File: config.mk
export PLATFORM = ihp-sg13g2
export DESIGN_NAME = money_reader_flat
export DESIGN_NICKNAME = d
export VERILOG_FILES = /design/src/rtl/money_pkg.sv /design/src/rtl/money_if.sv /design/src/rtl/money_reg.sv /design/src/rtl/money_reader.sv /design/src/flat_wrapper.sv
export SDC_FILE = /design/constraint.sdc
export NUM_CORES = 1
export LEC_CHECK = 0
export BUFFER_PORTS_ARGS = -buffer_cell sg13g2_buf_2
export CAP_MARGIN = 20
export CORE_AREA = 18 18 81 84
export CTS_CLUSTER_SIZE = 5
export DETAILED_ROUTE_END_ITERATION = 10
export DIE_AREA = 0 0 99 102
export GPL_ROUTABILITY_DRIVEN = 0
export PLACE_DENSITY = 0.69
export SLEW_MARGIN = 5
export SYNTH_ARGS = -nofsm -noshare
export SYNTH_HDL_FRONTEND = slang
export SYNTH_HIERARCHICAL = 1
export SYNTH_SLANG_ARGS = --single-unit
File: constraint.sdc
create_clock -name clock -period 2.35 [get_ports clock]
set_clock_uncertainty 0.05 [all_clocks]
set_input_delay 0.1175 -clock clock [delete_from_list [all_inputs] [get_ports clock]]
set_output_delay 0.1175 -clock clock [all_outputs]
set_load 0.03 [all_outputs]
File: src/rtl/money_pkg.sv
`default_nettype none
// +--------------------------------------------------------------------+
// | money_pkg : shared width, mode encoding and read-FSM state type      |
// | Rev 1.0                                                              |
// +--------------------------------------------------------------------+
package money_pkg;

  localparam int MONEY_W = 4;

  localparam logic MODE_MACHINE  = 1'b0;
  localparam logic MODE_CUSTOMER = 1'b1;

  typedef enum logic [1:0] {
    IDLE    = 2'd0,
    CAPTURE = 2'd1,
    RESP    = 2'd2
  } rd_state_t;

endpackage
`default_nettype wire

File: src/rtl/money_if.sv
`default_nettype none
// +--------------------------------------------------------------------+
// | money_if : write port, read handshake and live money values          |
// | Rev 1.0                                                              |
// +--------------------------------------------------------------------+
interface money_if #(
  parameter int MONEY_W = money_pkg::MONEY_W
);

  logic               wr_en;
  logic               wr_mode;
  logic [MONEY_W-1:0] wr_value;
  logic               rd_req;
  logic               rd_mode;
  logic               rd_ack;
  logic               rd_busy;
  logic               rd_valid;
  logic [MONEY_W-1:0] rd_data;
  logic               rd_mode_out;
  logic               rd_stale;
  logic [MONEY_W-1:0] machine_money;
  logic [MONEY_W-1:0] customer_money;
  logic [MONEY_W:0]   total_money;

  modport master (
    output wr_en, wr_mode, wr_value, rd_req, rd_mode, rd_ack,
    input  rd_busy, rd_valid, rd_data, rd_mode_out, rd_stale,
    input  machine_money, customer_money, total_money
  );

  modport slave (
    input  wr_en, wr_mode, wr_value, rd_req, rd_mode, rd_ack,
    output rd_busy, rd_valid, rd_data, rd_mode_out, rd_stale,
    output machine_money, customer_money, total_money
  );

endinterface
`default_nettype wire

File: src/rtl/money_reg.sv
`default_nettype none
// +--------------------------------------------------------------------+
// | money_reg : single money register with write enable and reset value  |
// | Rev 1.0                                                              |
// +--------------------------------------------------------------------+
module money_reg #(
  parameter int               WIDTH = 4,
  parameter logic [WIDTH-1:0] INIT  = '0
) (
  input  wire logic             clock,
  input  wire logic             reset,
  input  wire logic             we,
  input  wire logic [WIDTH-1:0] d,
  output logic      [WIDTH-1:0] q
);

  logic [WIDTH-1:0] r_value;

  always_ff @(posedge clock or posedge reset) begin
    if (reset) begin
      r_value <= INIT;
    end else if (we) begin
      r_value <= d;
    end
  end

  assign q = r_value;

endmodule
`default_nettype wire

File: src/rtl/money_reader.sv
`default_nettype none
// +--------------------------------------------------------------------+
// | money_reader : machine/customer money storage with snapshot read     |
// | Rev 1.0                                                              |
// +--------------------------------------------------------------------+
module money_reader
  import money_pkg::*;
#(
  parameter int                        MONEY_W       = money_pkg::MONEY_W,
  parameter logic [MONEY_W-1:0]        MACHINE_INIT  = '0,
  parameter logic [MONEY_W-1:0]        CUSTOMER_INIT = '0
) (
  input wire logic clock,
  input wire logic reset,
  money_if.slave   bus
);

  logic [MONEY_W-1:0] w_machine;
  logic [MONEY_W-1:0] w_customer;
  logic               w_wr_machine;
  logic               w_wr_customer;
  logic [MONEY_W-1:0] w_sel_value;
  logic               w_sel_write;

  rd_state_t          r_state;
  logic               r_mode_q;
  logic               r_rd_busy;
  logic               r_rd_valid;
  logic [MONEY_W-1:0] r_rd_data;
  logic               r_rd_mode_out;
  logic               r_rd_stale;

  assign w_wr_machine  = bus.wr_en && (bus.wr_mode == MODE_MACHINE);
  assign w_wr_customer = bus.wr_en && (bus.wr_mode == MODE_CUSTOMER);

  money_reg #(
    .WIDTH (MONEY_W),
    .INIT  (MACHINE_INIT)
  ) u_machine (
    .clock (clock),
    .reset (reset),
    .we    (w_wr_machine),
    .d     (bus.wr_value),
    .q     (w_machine)
  );

  money_reg #(
    .WIDTH (MONEY_W),
    .INIT  (CUSTOMER_INIT)
  ) u_customer (
    .clock (clock),
    .reset (reset),
    .we    (w_wr_customer),
    .d     (bus.wr_value),
    .q     (w_customer)
  );

  // Snapshot source and "source written this edge" both follow the latched mode.
  assign w_sel_value = (r_mode_q == MODE_CUSTOMER) ? w_customer : w_machine;
  assign w_sel_write = bus.wr_en && (bus.wr_mode == r_mode_q);

  always_ff @(posedge clock or posedge reset) begin
    if (reset) begin
      r_state       <= IDLE;
      r_mode_q      <= MODE_MACHINE;
      r_rd_busy     <= 1'b0;
      r_rd_valid    <= 1'b0;
      r_rd_data     <= '0;
      r_rd_mode_out <= 1'b0;
      r_rd_stale    <= 1'b0;
    end else begin
      case (r_state)
        IDLE: begin
          if (bus.rd_req) begin
            r_mode_q  <= bus.rd_mode;
            r_rd_busy <= 1'b1;
            r_state   <= CAPTURE;
          end
        end
        CAPTURE: begin
          r_rd_data     <= w_sel_value;
          r_rd_stale    <= w_sel_write;
          r_rd_mode_out <= r_mode_q;
          r_state       <= RESP;
        end
        RESP: begin
          // rd_valid rises on the first RESP edge; only then is rd_ack honoured.
          if (r_rd_valid && bus.rd_ack) begin
            r_rd_valid <= 1'b0;
            r_rd_busy  <= 1'b0;
            r_rd_stale <= 1'b0;
            r_state    <= IDLE;
          end else begin
            r_rd_valid <= 1'b1;
            if (w_sel_write) begin
              r_rd_stale <= 1'b1;
            end
          end
        end
        default: begin
          r_state    <= IDLE;
          r_rd_busy  <= 1'b0;
          r_rd_valid <= 1'b0;
          r_rd_stale <= 1'b0;
        end
      endcase
    end
  end

  assign bus.rd_busy        = r_rd_busy;
  assign bus.rd_valid       = r_rd_valid;
  assign bus.rd_data        = r_rd_data;
  assign bus.rd_mode_out    = r_rd_mode_out;
  assign bus.rd_stale       = r_rd_stale;
  assign bus.machine_money  = w_machine;
  assign bus.customer_money = w_customer;
  assign bus.total_money    = {1'b0, w_machine} + {1'b0, w_customer};

endmodule
`default_nettype wire
File: src/flat_wrapper.sv
// flat-port wrapper written by rule: the top's interface ports become plain ports
module money_reader_flat import money_pkg::*;
#(
  parameter int                        MONEY_W       = money_pkg::MONEY_W,
  parameter logic [MONEY_W-1:0]        MACHINE_INIT  = '0,
  parameter logic [MONEY_W-1:0]        CUSTOMER_INIT = '0
)
  (clock, reset, bus_wr_en, bus_wr_mode, bus_wr_value, bus_rd_req, bus_rd_mode, bus_rd_ack, bus_rd_busy, bus_rd_valid, bus_rd_data, bus_rd_mode_out, bus_rd_stale, bus_machine_money, bus_customer_money, bus_total_money);
  money_if #(.MONEY_W(MONEY_W)) bus_i ();
  input wire logic clock;
  input wire logic reset;
  input wire logic [$bits(bus_i.wr_en)-1:0] bus_wr_en;
  input wire logic [$bits(bus_i.wr_mode)-1:0] bus_wr_mode;
  input wire logic [$bits(bus_i.wr_value)-1:0] bus_wr_value;
  input wire logic [$bits(bus_i.rd_req)-1:0] bus_rd_req;
  input wire logic [$bits(bus_i.rd_mode)-1:0] bus_rd_mode;
  input wire logic [$bits(bus_i.rd_ack)-1:0] bus_rd_ack;
  output wire logic [$bits(bus_i.rd_busy)-1:0] bus_rd_busy;
  output wire logic [$bits(bus_i.rd_valid)-1:0] bus_rd_valid;
  output wire logic [$bits(bus_i.rd_data)-1:0] bus_rd_data;
  output wire logic [$bits(bus_i.rd_mode_out)-1:0] bus_rd_mode_out;
  output wire logic [$bits(bus_i.rd_stale)-1:0] bus_rd_stale;
  output wire logic [$bits(bus_i.machine_money)-1:0] bus_machine_money;
  output wire logic [$bits(bus_i.customer_money)-1:0] bus_customer_money;
  output wire logic [$bits(bus_i.total_money)-1:0] bus_total_money;
  assign bus_i.wr_en = bus_wr_en;
  assign bus_i.wr_mode = bus_wr_mode;
  assign bus_i.wr_value = bus_wr_value;
  assign bus_i.rd_req = bus_rd_req;
  assign bus_i.rd_mode = bus_rd_mode;
  assign bus_i.rd_ack = bus_rd_ack;
  assign bus_rd_busy = bus_i.rd_busy;
  assign bus_rd_valid = bus_i.rd_valid;
  assign bus_rd_data = bus_i.rd_data;
  assign bus_rd_mode_out = bus_i.rd_mode_out;
  assign bus_rd_stale = bus_i.rd_stale;
  assign bus_machine_money = bus_i.machine_money;
  assign bus_customer_money = bus_i.customer_money;
  assign bus_total_money = bus_i.total_money;
  money_reader #(.MONEY_W(MONEY_W), .MACHINE_INIT(MACHINE_INIT), .CUSTOMER_INIT(CUSTOMER_INIT)) u_core (.clock(clock), .reset(reset), .bus(bus_i));
endmodule
==> run summary, run 1 <==
Setup repair after global routing left no endpoint under its margin. Utilization after layout: 0.502. The tools report the root buffer cell as buf_2. The run gives 10,100 um2 as the total die area. After clock tree synthesis, the flow added hold-fix buffers numbering 0. Counting along the longest clock path gives a buffer depth of 2.

The largest single stage delay on the critical path is 0.25 ns. During synthesis, Yosys emitted a total of 6 warnings. The cell area after layout came out at 2010 um2. The static power due to leakage was 133 nW; the part of the power in combinational logic was 0.349. Summing every instance area after synthesis gives 1680 um2. Setup violations remaining at the end of the flow were counted as 0. The worst slew slack as a fraction of its limit is 0.910, and the power density of the placed cells is 565 nW/um2. The detail route stage leaves a number of antenna-violating nets equal to 0.

The run finished with clean final reports. The synthesized netlist contains 16 unique library cells. The final instance count without filler cells is 126. The kind of end point of the critical path is an output port. The run gives 0.19 ns as the clock latency at the later pin of the worst-skew pair. The synthesized area per cell was 19.1 um2; the H-tree level count was 2.

The floorplan step set the die width to 99 um. Via count of the first global-routing pass: 734. Timing would allow up to 773 MHz.

For the required time reported for the critical path endpoint, the log shows 2.18 ns. The post-route fraction of the period consumed by the critical path came out at 0.551. The top-area cell type share of the netlist area came out at 0.555. The switching portion of total power was 0.306. For the pin with the worst max-slew slack, the measured transition is 0.226 ns. The number of antenna violations at the first check in global routing was 0. The critical path goes through nand3_1 -> a221oi_1 -> o21ai_1 -> a21oi_1 -> buf_2. The net count of the finished layout is 138. The worst hold path belongs to the class in -> reg.

The total routing usage reported by global routing is 0.0434, and the post-CTS setup buffer count is 0. For this floorplan the total number of well-tap instances is 0. The number of max-slew violations in the final report was 0. The count of buffers inserted at the top-level ports came out at 31. Of all cell types, the one taking the most synthesized area is dfrbpq_1. Critical path launch point type: a register. Clock tree synthesis inserted a total of 5 buffers.

The violation count after the first detailed-route iteration is 19. The core region is 4010 um2. The clock network fraction of total power was 0.095. The final hold violation count is 0, and the clock transition time at the flip-flop clock pins of the worst setup and hold paths is 0.06 ns. The number of placed instances, taps included, is 120. The placed standard-cell area was 1960 um2. For this design the total switching power over the nets is 0.348 mW.

From bottom edge to top edge, the die measures 102 um. From synthesis to final layout, the design area changed by 20.0%. The first global-routing pass estimated 4570 um of wire. Across the run, the number of max-cap violations was 0. The worst-case IR drop observed on VDD is 0.00593 V. The run gives 0 as the number of antenna diodes. The register area is 931 um2. The tools report the sequential fraction of the synthesis area as 0.555. 32 I/O pins were placed. The number of nets produced by synthesis came out at 99. The critical path is of the reg -> out type. In this run, post-CTS repair resized a total of 0 instances.

Counting I/O delays and the setup requirement, the final critical path takes 1.29 ns. The pre-antenna-repair detailed-routing pass consisted of 4 iterations. For the starting utilization of the core area, the log shows 0.418.

The highest net fanout along the worst path is 7. Summed over all nets, the half-perimeter wirelength after detailed placement is 2350 um. The run gives 0 ns as the final-layout setup total negative slack.

The data arrival time of the worst path was 1.13 ns. The clock drives 19 sinks. Internal power comes to 0.788 mW. Global routing finished with a remaining overflow of 0.

TritonCTS built the clock tree. Entering global routing, the biggest net connects 9 pins. The run gives 88 as the count of mapped cells out of synthesis. The run gives 0 as the max-fanout violation count. The detailed router placed 668 vias in this run. The wire length per cell after detailed routing is 22.5 um. After floorplanning, the core was divided into 17 placement rows. The post-synthesis register bit count is 19.

For this design, the slowest cell found on the critical path is dfrbpq_1. In the final layout, the multi-input gates occupy 689 um2. The fraction of final layout cells sized beyond drive strength 1 was 0.286; the number of remaining DRC errors was 0. The routed design has 2840 um of wire. The tools report the filler cell count as 243.

Using the TritonRoute via totals, the vias-per-cell ratio works out to 5.30. The run gives 0.555 as the register share of total power. By area the synthesized netlist is led by dfrbpq_1, mux2_1, a21oi_1, nor2_1, xnor2_1.
## worst paths after layout
kind,startpoint,endpoint,slack (ns),cells past startpoint
setup / recovery,u_core/u_machine/q[0],bus_total_money[4],1.06,5
hold / removal,bus_rd_req,u_core/r_state[0],0.05,2
setup reg to reg,u_core/r_state[0],u_core/bus.rd_data[2],1.49,4
hold reg to reg,u_core/r_state[0],u_core/bus.rd_stale,0.26,1
max in group asynchronous,reset,u_core/bus.rd_busy,1.80,3
min in group asynchronous,reset,u_core/bus.rd_data[1],0.15,2
## registers in the layout (all words and copies together), names as in the netlist
register                cells
u_core/bus.rd_busy          1
u_core/bus.rd_data          4
u_core/bus.rd_mode_out      1
u_core/bus.rd_stale         1
u_core/bus.rd_valid         1
u_core/r_mode_q             1
u_core/r_state              2
u_core/u_customer/q         4
u_core/u_machine/q          4
## critical path: cells and delay by family (launching register included)
| family | cells | cell delay [ns] |
|---|---|---|
| simple gates | 1 | 0.13 |
| buf+inv | 1 | 0.12 |
| compound gates | 3 | 0.43 |
| flops | 1 | 0.25 |
## cells in the mapped netlist (all sizes together)
library cell and count:
dfrbpq 19, mux2 13, a21oi 11, nor2 11
inv 7, xnor2 5, o21ai 4, and2 3
nand2 3, nor2b 3, xor2 3, buf 2
a21o 1, a221oi 1, nand3 1, nor3 1
## layer usage
| layer | track usage | wire length (um) | vias to the layer above |
|---|---|---|---|
| Metal1 | - | - | 388 |
| Metal2 | 0.110 | 1670 | 280 |
| Metal3 | 0.0673 | 1170 | 0 |
| Metal4 | 0 | 0 | 0 |
| Metal5 | 0 | 0 | - |
## layout by cell type (no fill, tap or decap), drive strengths merged
cell | netlist | routed
nand3 | 1 | 1
inv | 7 | 8
mux2 | 13 | 13
xnor2 | 5 | 5
nor2 | 11 | 11
o21ai | 4 | 4
nor2b | 3 | 3
a21o | 1 | 1
dfrbpq | 19 | 19
a21oi | 11 | 11
xor2 | 3 | 3
and2 | 3 | 3
nand2 | 3 | 3
a221oi | 1 | 1
nor3 | 1 | 1
buf | 2 | 39
## power by group through the flow
stage | registers (mW) | clock network [mW] | logic, mW
2_1_floorplan | 0.705 | 0 | 0.204
3_3_place_gp | 0.636 | 0 | 0.401
3_5_place_dp | 0.640 | 0 | 0.403
4_1_cts | 0.634 | 0.112 | 0.404
5_1_grt | 0.646 | 0.125 | 0.434
6_report | 0.631 | 0.108 | 0.397
## logic make-up after synthesis
group | count (synthesis) | synth area share
flip-flops | 19 | 0.555
AO/OA/AOI/OAI | 17 | 0.0974
AND/OR/NAND/NOR | 22 | 0.104
XOR/XNOR | 8 | 0.0693
multiplexers | 13 | 0.141
buffers and inverters | 9 | 0.0335
## metrics by stage
step | hold slack, ns | worst slack, ns | power (mW)
after global routing | 0.0320 | 0.932 | 1.21
after detailed placement | 0.243 | 1.26 | 1.04
after floorplan | 0.171 | 1.21 | 0.910
after global placement | 0.244 | 1.30 | 1.04
after CTS | 0.0455 | 1.04 | 1.15
final | 0.0536 | 1.06 | 1.14
## layout make-up
class	instances	area share
clock buffer	5	0.0225
clock inverter	1	0.00271
inverter	7	0.0189
timing repair buffer	34	0.151
sequential	19	0.463
multi-input combinational	60	0.343
(Power assumes the default switching activity.)
==> run 2: changes to the inputs <==
Clock period 2.35 ns to 1.3 ns, I/O delays scaled along.
==> run summary, run 2 (synthesized netlist as in run 1, its figures left out) <==
The residual overflow from global routing is 0 (unchanged), and the number of rows in the core area is 17 (unchanged). Fraction of final layout cells sized beyond drive strength 1: 0.298 (+0.0120). The wire length of the first global-routing pass is 4630 um (+1.2%), and the highest net fanout along the worst path is 7 (unchanged).

The total clock sinks came out at 19 (unchanged). The number of buffer and inverter instances along the worst setup path was 1 (unchanged). Total vias in the final route: 686 (+2.7%). The final-layout setup total negative slack came out at 0 ns (unchanged). The startpoint identified for the worst hold timing path is bus_wr_value[2].

Number of search-and-repair iterations in the first detailed-routing pass: 4 (unchanged). Peak per-stage delay on the critical path: 0.23 ns (-0.02 ns). The run gives 0 (unchanged) as the count of final setup violators. STA classifies the critical path startpoint as a register.

The tools report the root buffer cell as buf_2. The register-to-register setup slack is 0.44 ns (-1.05 ns), and the data arrival time of the worst path is 1.07 ns (-0.06 ns). The H-tree level count is 2 (unchanged).

The worst slew slack as a fraction of its limit was 0.910 (about the same); the placed standard-cell area was 1960 um2 (unchanged). The number of tap cells inserted was 0 (unchanged). The logs give 10,100 um2 (unchanged) for the total die area and 734 (unchanged) for the via count of the first global-routing pass. The run finished with clean final reports. The cell depth of the worst hold path is 2 (unchanged), and the slew at the pin closest to its max-slew limit is 0.225 ns (-0.00173 ns). The vias per cell works out to 5.24 (-1.2%). Static timing analysis puts the maximum clock frequency at 844 MHz. The run gives 1.19 ns (-0.99 ns) as the required time reported for the critical path endpoint.

Starting utilization of the core area: 0.418 (unchanged). Grouping stages by cell kind, the critical path spends the most delay in compound AO/OA/AOI/OAI gates. Capture point of the worst reg-to-reg path: u_core/bus.rd_data[2].

The clock transition time at the flip-flop clock pins of the worst setup and hold paths was 0.06 ns (about the same). The number of cells traversed by the worst register-to-register path was 4 (unchanged). Wire length per cell after detailed routing: 22.4 um (-0.63%). The kind of end point of the critical path is an output port. The critical path goes through nand3_1 -> a221oi_1 -> o21ai_1 -> a21oi_1 -> buf_2.

Pin count of the biggest net entering global routing: 9 (unchanged). The tightest hold margin was 0.0264 ns (-0.0272 ns). The cell area after layout was 2100 um2 (+4.3%); the aggregate routed wire length was 2930 um (+3.3%). The total routing usage reported by global routing is 0.0441 (+0.000730), and the largest vdd supply drop is 0.0107 V (+80%). The clock latency at the later pin of the worst-skew pair was 0.19 ns (about the same); the total CTS buffers was 5 (unchanged). The filler cell count was 233 (-4.1%); the Metal3 wirelength from detailed routing was 1180 um (+1.2%).

For the final hold violation count, the log shows 0 (unchanged). Setup repair after global routing left no endpoint under its margin. The number of antenna diodes was 0 (unchanged). The final net count was 143 (+3.6%). For the max-cap check violation count, the log shows 0 (unchanged). The placeable core area is 4010 um2 (unchanged), and the post-route fraction of the period consumed by the critical path is 0.912. The tools report the maximum number of buffers from clock root to sink as 2 (unchanged). In the layout the commonest cells are buf_2, dfrbpq_1, mux2_1.

The tools report the sum of routed wire segments on Metal2 as 1750 um (+4.8%). The width of the die was 99 um (unchanged). The logs give 16 (-3) for the violation count after the first detailed-route iteration and 0 (unchanged) for the number of nets with antenna violations after detailed routing. The number of max-slew violations in the final report is 0 (unchanged). Relative to the synthesized area, the layout overhead comes to 25.2%. For the routed length on Metal4, the log shows 0 um (unchanged). The standard cell with the maximum stage delay on the critical path was dfrbpq_2.

By startpoint and endpoint, the worst setup path is classified as reg -> out. The count of buffers inserted at the top-level ports works out to 31 (unchanged). In this run the critical register-to-register path is launched from u_core/r_state[0].

The tools report the number of remaining DRC errors as 0 (unchanged). The path with the worst hold slack has its endpoint at u_core/u_customer/q[2]. Max-fanout violation count: 0 (unchanged). The die boundary height works out to 102 um (unchanged). The worst hold path class was in -> reg. The I/O pin count was 32 (unchanged); the number of antenna violations at the first check in global routing was 0 (unchanged). The most frequent standard cell in the layout excluding fill and tap cells is buf_2. The power density of the placed cells came out at 988 nW/um2 (+75%). TritonCTS built the clock tree. The tools report the half-perimeter wire length after placement as 2350 um (unchanged). The minimum clock period was 1.19 ns. The static power due to leakage came out at 130 nW (-1.9%).
-- run 2: cell count changes in the layout (fill, tap and decap cells not counted) --
cell / change
dfrbpq_1: -3
dfrbpq_2: +3
dlygate4sd3_1: +5
-- run 2: how the worst max path moves through the flow --
stage | to | cells past startpoint | startpoint | slack [ns]
floorplan | bus_total_money[4] | 4 | u_core/u_customer/q[0] | 0.21
global placement | bus_total_money[4] | 5 | u_core/u_customer/q[0] | 0.30
detailed placement | bus_total_money[4] | 5 | u_core/u_customer/q[0] | 0.26
CTS | bus_total_money[4] | 5 | u_core/u_machine/q[0] | 0.04
global route | bus_total_money[4] | 5 | u_core/u_customer/q[0] | 0.004
finish | bus_total_money[4] | 5 | u_core/u_customer/q[0] | 0.11
-- run 2: timing repair --
item	CTS	global route
hold buffers	1	4
setup buffers	0	0
endpoints found under the hold margin	1	6
endpoints found under the setup margin	0	2
gates resized for setup	0	3
-- run 2: metal layers --
| layer | share of wire | global-route usage | vias to the layer above |
|---|---|---|---|
| Metal3 | 0.40 | 0.0673 | 0 |
| Metal2 | 0.60 | 0.114 | 288 |
| Metal1 | - | - | 398 |
| Metal4 | 0 | 0 | 0 |
| Metal5 | 0 | 0 | - |
-- run 2: layout make-up --
class | count | area, um2 | area share
Inverter | 7 | 38.1 | 0.0182
Clock inverter | 1 | 5.44 | 0.00259
Sequential cell | 19 | 936 | 0.446
Multi-Input combinational cell | 60 | 689 | 0.328
Timing Repair Buffer | 39 | 385 | 0.183
Clock buffer | 5 | 45.4 | 0.0216
-- run 2: metrics by stage --
step	instances	power, mW	setup slack, ns	utilization
global placement	120	1.87	0.299	0.489
detailed placement	120	1.89	0.260	0.489
floorplan	88	1.64	0.212	-
global route	131	2.20	0.00444	0.524
CTS	127	2.08	0.0416	0.506
finish	131	2.07	0.115	0.524
-- run 2: worst register-to-register path, stage by stage, from the launching register on --
cell	delay, ns
dfrbpq_1	0.21
nor2b_1	0.18
buf_1	0.18
nor2_1	0.06
a21oi_1	0.06
-- run 2: power breakdown --
part / switching, mW / total (mW) / internal, mW
Combinational: 0.418 / 0.729 / 0.311
Clock: 0.119 / 0.198 / 0.0786
Sequential: 0.0996 / 1.15 / 1.05
==> run 3: changes to the inputs <==
Settings changed: SETUP_SLACK_MARGIN from default to 0.3.
==> run summary, run 3 (synthesized netlist as in run 1, its figures left out) <==
The flow ran to the end, and the final reports show no timing, DRC or antenna violations. The total die area is 10,100 um2 (unchanged). The maximum number of buffers from clock root to sink was 2 (unchanged); the overall power was 2.11 mW (+1.9%).

The tools report the violation count after the first detailed-route iteration as 44 (+28). The data arrival time of the worst path is 1.06 ns (about the same), and the register share of total power is 0.540 (-0.013). The H-tree level count was 2 (unchanged).

Fraction of final layout cells sized beyond drive strength 1: 0.333 (+0.0356). The die boundary height works out to 102 um (unchanged). TritonCTS built the clock tree. The area growth from synthesis to layout was 26.6%; the utilization after layout was 0.529 (+0.00588). For the placed instance count, the log shows 120 (unchanged).

For the half-perimeter wire length after placement, the log shows 2420 um (+3.0%). The worst slew slack as a fraction of its limit came out at 0.909 (-0.00103). The kind of end point of the critical path is an output port. The tightest min-delay check is of the in -> reg type. The logs give 19 (unchanged) for the total clock sinks and 0.292 ns (+0.0316 ns) for the worst slack at placement.

The pin count of the biggest net entering global routing is 9 (unchanged), and the power density of the placed cells is 995 nW/um2 (+0.73%). The slack of the critical path was 0.130 ns (+0.0152 ns); the static power due to leakage was 126 nW (-3.1%). The number of search-and-repair iterations in the first detailed-routing pass is 4 (unchanged). The final instance count without filler cells is 135 (+3.1%). The clock latency at the later pin of the worst-skew pair was 0.18 ns (about the same). The logs give 0 (unchanged) for the number of antenna diodes and 0 (unchanged) for the number of tap cells inserted.

Clock network fraction of total power: 0.094 (about the same). For the total CTS buffers, the log shows 5 (unchanged). The max-fanout violation count was 0 (unchanged).

The wire length of the first global-routing pass came out at 4980 um (+7.5%). The placed standard-cell area is 1970 um2 (+0.55%), and the number of max-slew violations in the final report is 0 (unchanged). The clock transition time at the flip-flop clock pins of the worst setup and hold paths came out at 0.06 ns (about the same). STA classifies the critical path startpoint as a register. The number of remaining DRC errors is 0 (unchanged), and the minimum clock period is 1.17 ns (-0.0152 ns). The worst setup path is of the reg -> out kind. The number of nets with antenna violations after detailed routing is 0 (unchanged), and the highest net fanout along the worst path is 4 (-3). The aggregate routed wire length came out at 3190 um (+8.7%).

Leaving out fill and tap cells, the most frequent cells in the layout are buf_2, mux2_1, dfrbpq_1. The slew at the pin closest to its max-slew limit was 0.227 ns (+0.00258 ns). The count of buffers inserted at the top-level ports works out to 31 (unchanged).

The run gives 0 (unchanged) as the final hold violation count. The tightest hold margin is 0.0212 ns (-0.00521 ns), and the switching portion of total power is 0.309 (+0.00220). The post-route fraction of the period consumed by the critical path was 0.900 (-0.0117); the width of the die was 99 um (unchanged).

The run gives 4010 um2 (unchanged) as the placeable core area. The logs give 0.653 mW (+2.6%) for the total net switching power and 763 (+11%) for the total vias in the final route. The total routing usage reported by global routing is 0.0457 (+0.00156). The run gives 0.00351 V (-67%) as the largest vdd supply drop.

The final-layout setup total negative slack came out at 0 ns (unchanged). The library cell used most frequently in the layout, excluding fill and tap cells, is buf_2. For the count of final setup violators, the log shows 0 (unchanged).

The tools report the max-cap check violation count as 0 (unchanged). Starting utilization of the core area: 0.418 (unchanged). The wire length per cell after detailed routing is 23.6 um (+5.5%), and the I/O pin count is 32 (unchanged).

Part of the power in combinational logic: 0.365 (+0.013). Setup repair after global routing could not meet its margin everywhere. The root buffer cell chosen for the clock tree is buf_2. The internal power summed over all cells is 1.46 mW (+1.5%), and the cell area after layout is 2120 um2 (+1.1%). The top achievable clock speed was 855 MHz (+1.3%). The logs give 799 (+8.9%) for the via count of the first global-routing pass and 17 (unchanged) for the number of rows in the core area. The number of antenna violations at the first check in global routing was 0 (unchanged); the final net count was 147 (+2.8%). The tools report the residual overflow from global routing as 0 (unchanged). The vias per cell works out to 5.65 (+7.9%). The required time reported for the critical path endpoint came out at 1.19 ns (about the same).
[run 3: path summary, 6_finish.rpt]
path	slack (ns)	from	end	depth (start not counted)
worst max-delay path	0.13	u_core/u_customer/q[0]	bus_total_money[4]	6
worst min register to register	0.26	u_core/bus.rd_data[2]	u_core/bus.rd_data[2]	2
worst max register to register	0.42	u_core/r_state[0]	u_core/bus.rd_data[0]	4
worst min-delay path	0.02	bus_rd_mode	u_core/r_mode_q	2
max in group asynchronous	0.80	reset	u_core/r_state[0]	3
min in group asynchronous	0.11	reset	u_core/bus.rd_data[1]	2
[run 3: final cells by class]
type	instances	area [um2]
inverter	7	38.1
timing repair buffer	43	394
fill	241	1890
sequential	19	942
clock buffer	5	45.4
clock inverter	1	5.44
multi-input combinational	60	699
[run 3: what timing repair did]
| action | in CTS | in global routing |
|---|---|---|
| pin swaps | 4 | 0 |
| hold buffers | 1 | 0 |
| setup buffers | 7 | 1 |
| endpoints found under the hold margin | 1 | 0 |
| endpoints found under the setup margin | 3 | 4 |
| resized for setup | 6 | 0 |
| gates cloned | 0 | 0 |
[run 3: routing by layer]
layer | wire [um] | share of wire | track usage
Metal5 | 1 | 0.00031 | 0
Metal4 | 67 | 0.021 | 0
Metal3 | 1270 | 0.40 | 0.0650
Metal2 | 1850 | 0.58 | 0.124
[run 3: power by group through the flow]
stage | Combinational [mW] | Sequential, mW | Clock, mW
after global placement | 0.728 | 1.15 | 0
after CTS | 0.776 | 1.14 | 0.207
after global routing | 0.843 | 1.16 | 0.233
after detailed placement | 0.735 | 1.16 | 0
after floorplan | 0.372 | 1.28 | 0
final | 0.772 | 1.14 | 0.199
[run 3: worst max-delay path: stages (launching register included)]
cell and delay (ns):
dfrbpq_2 0.21, nand3_1 0.11, a221oi_1 0.16, buf_2 0.13, o21ai_1 0.07, a21oi_2 0.09, buf_8 0.09
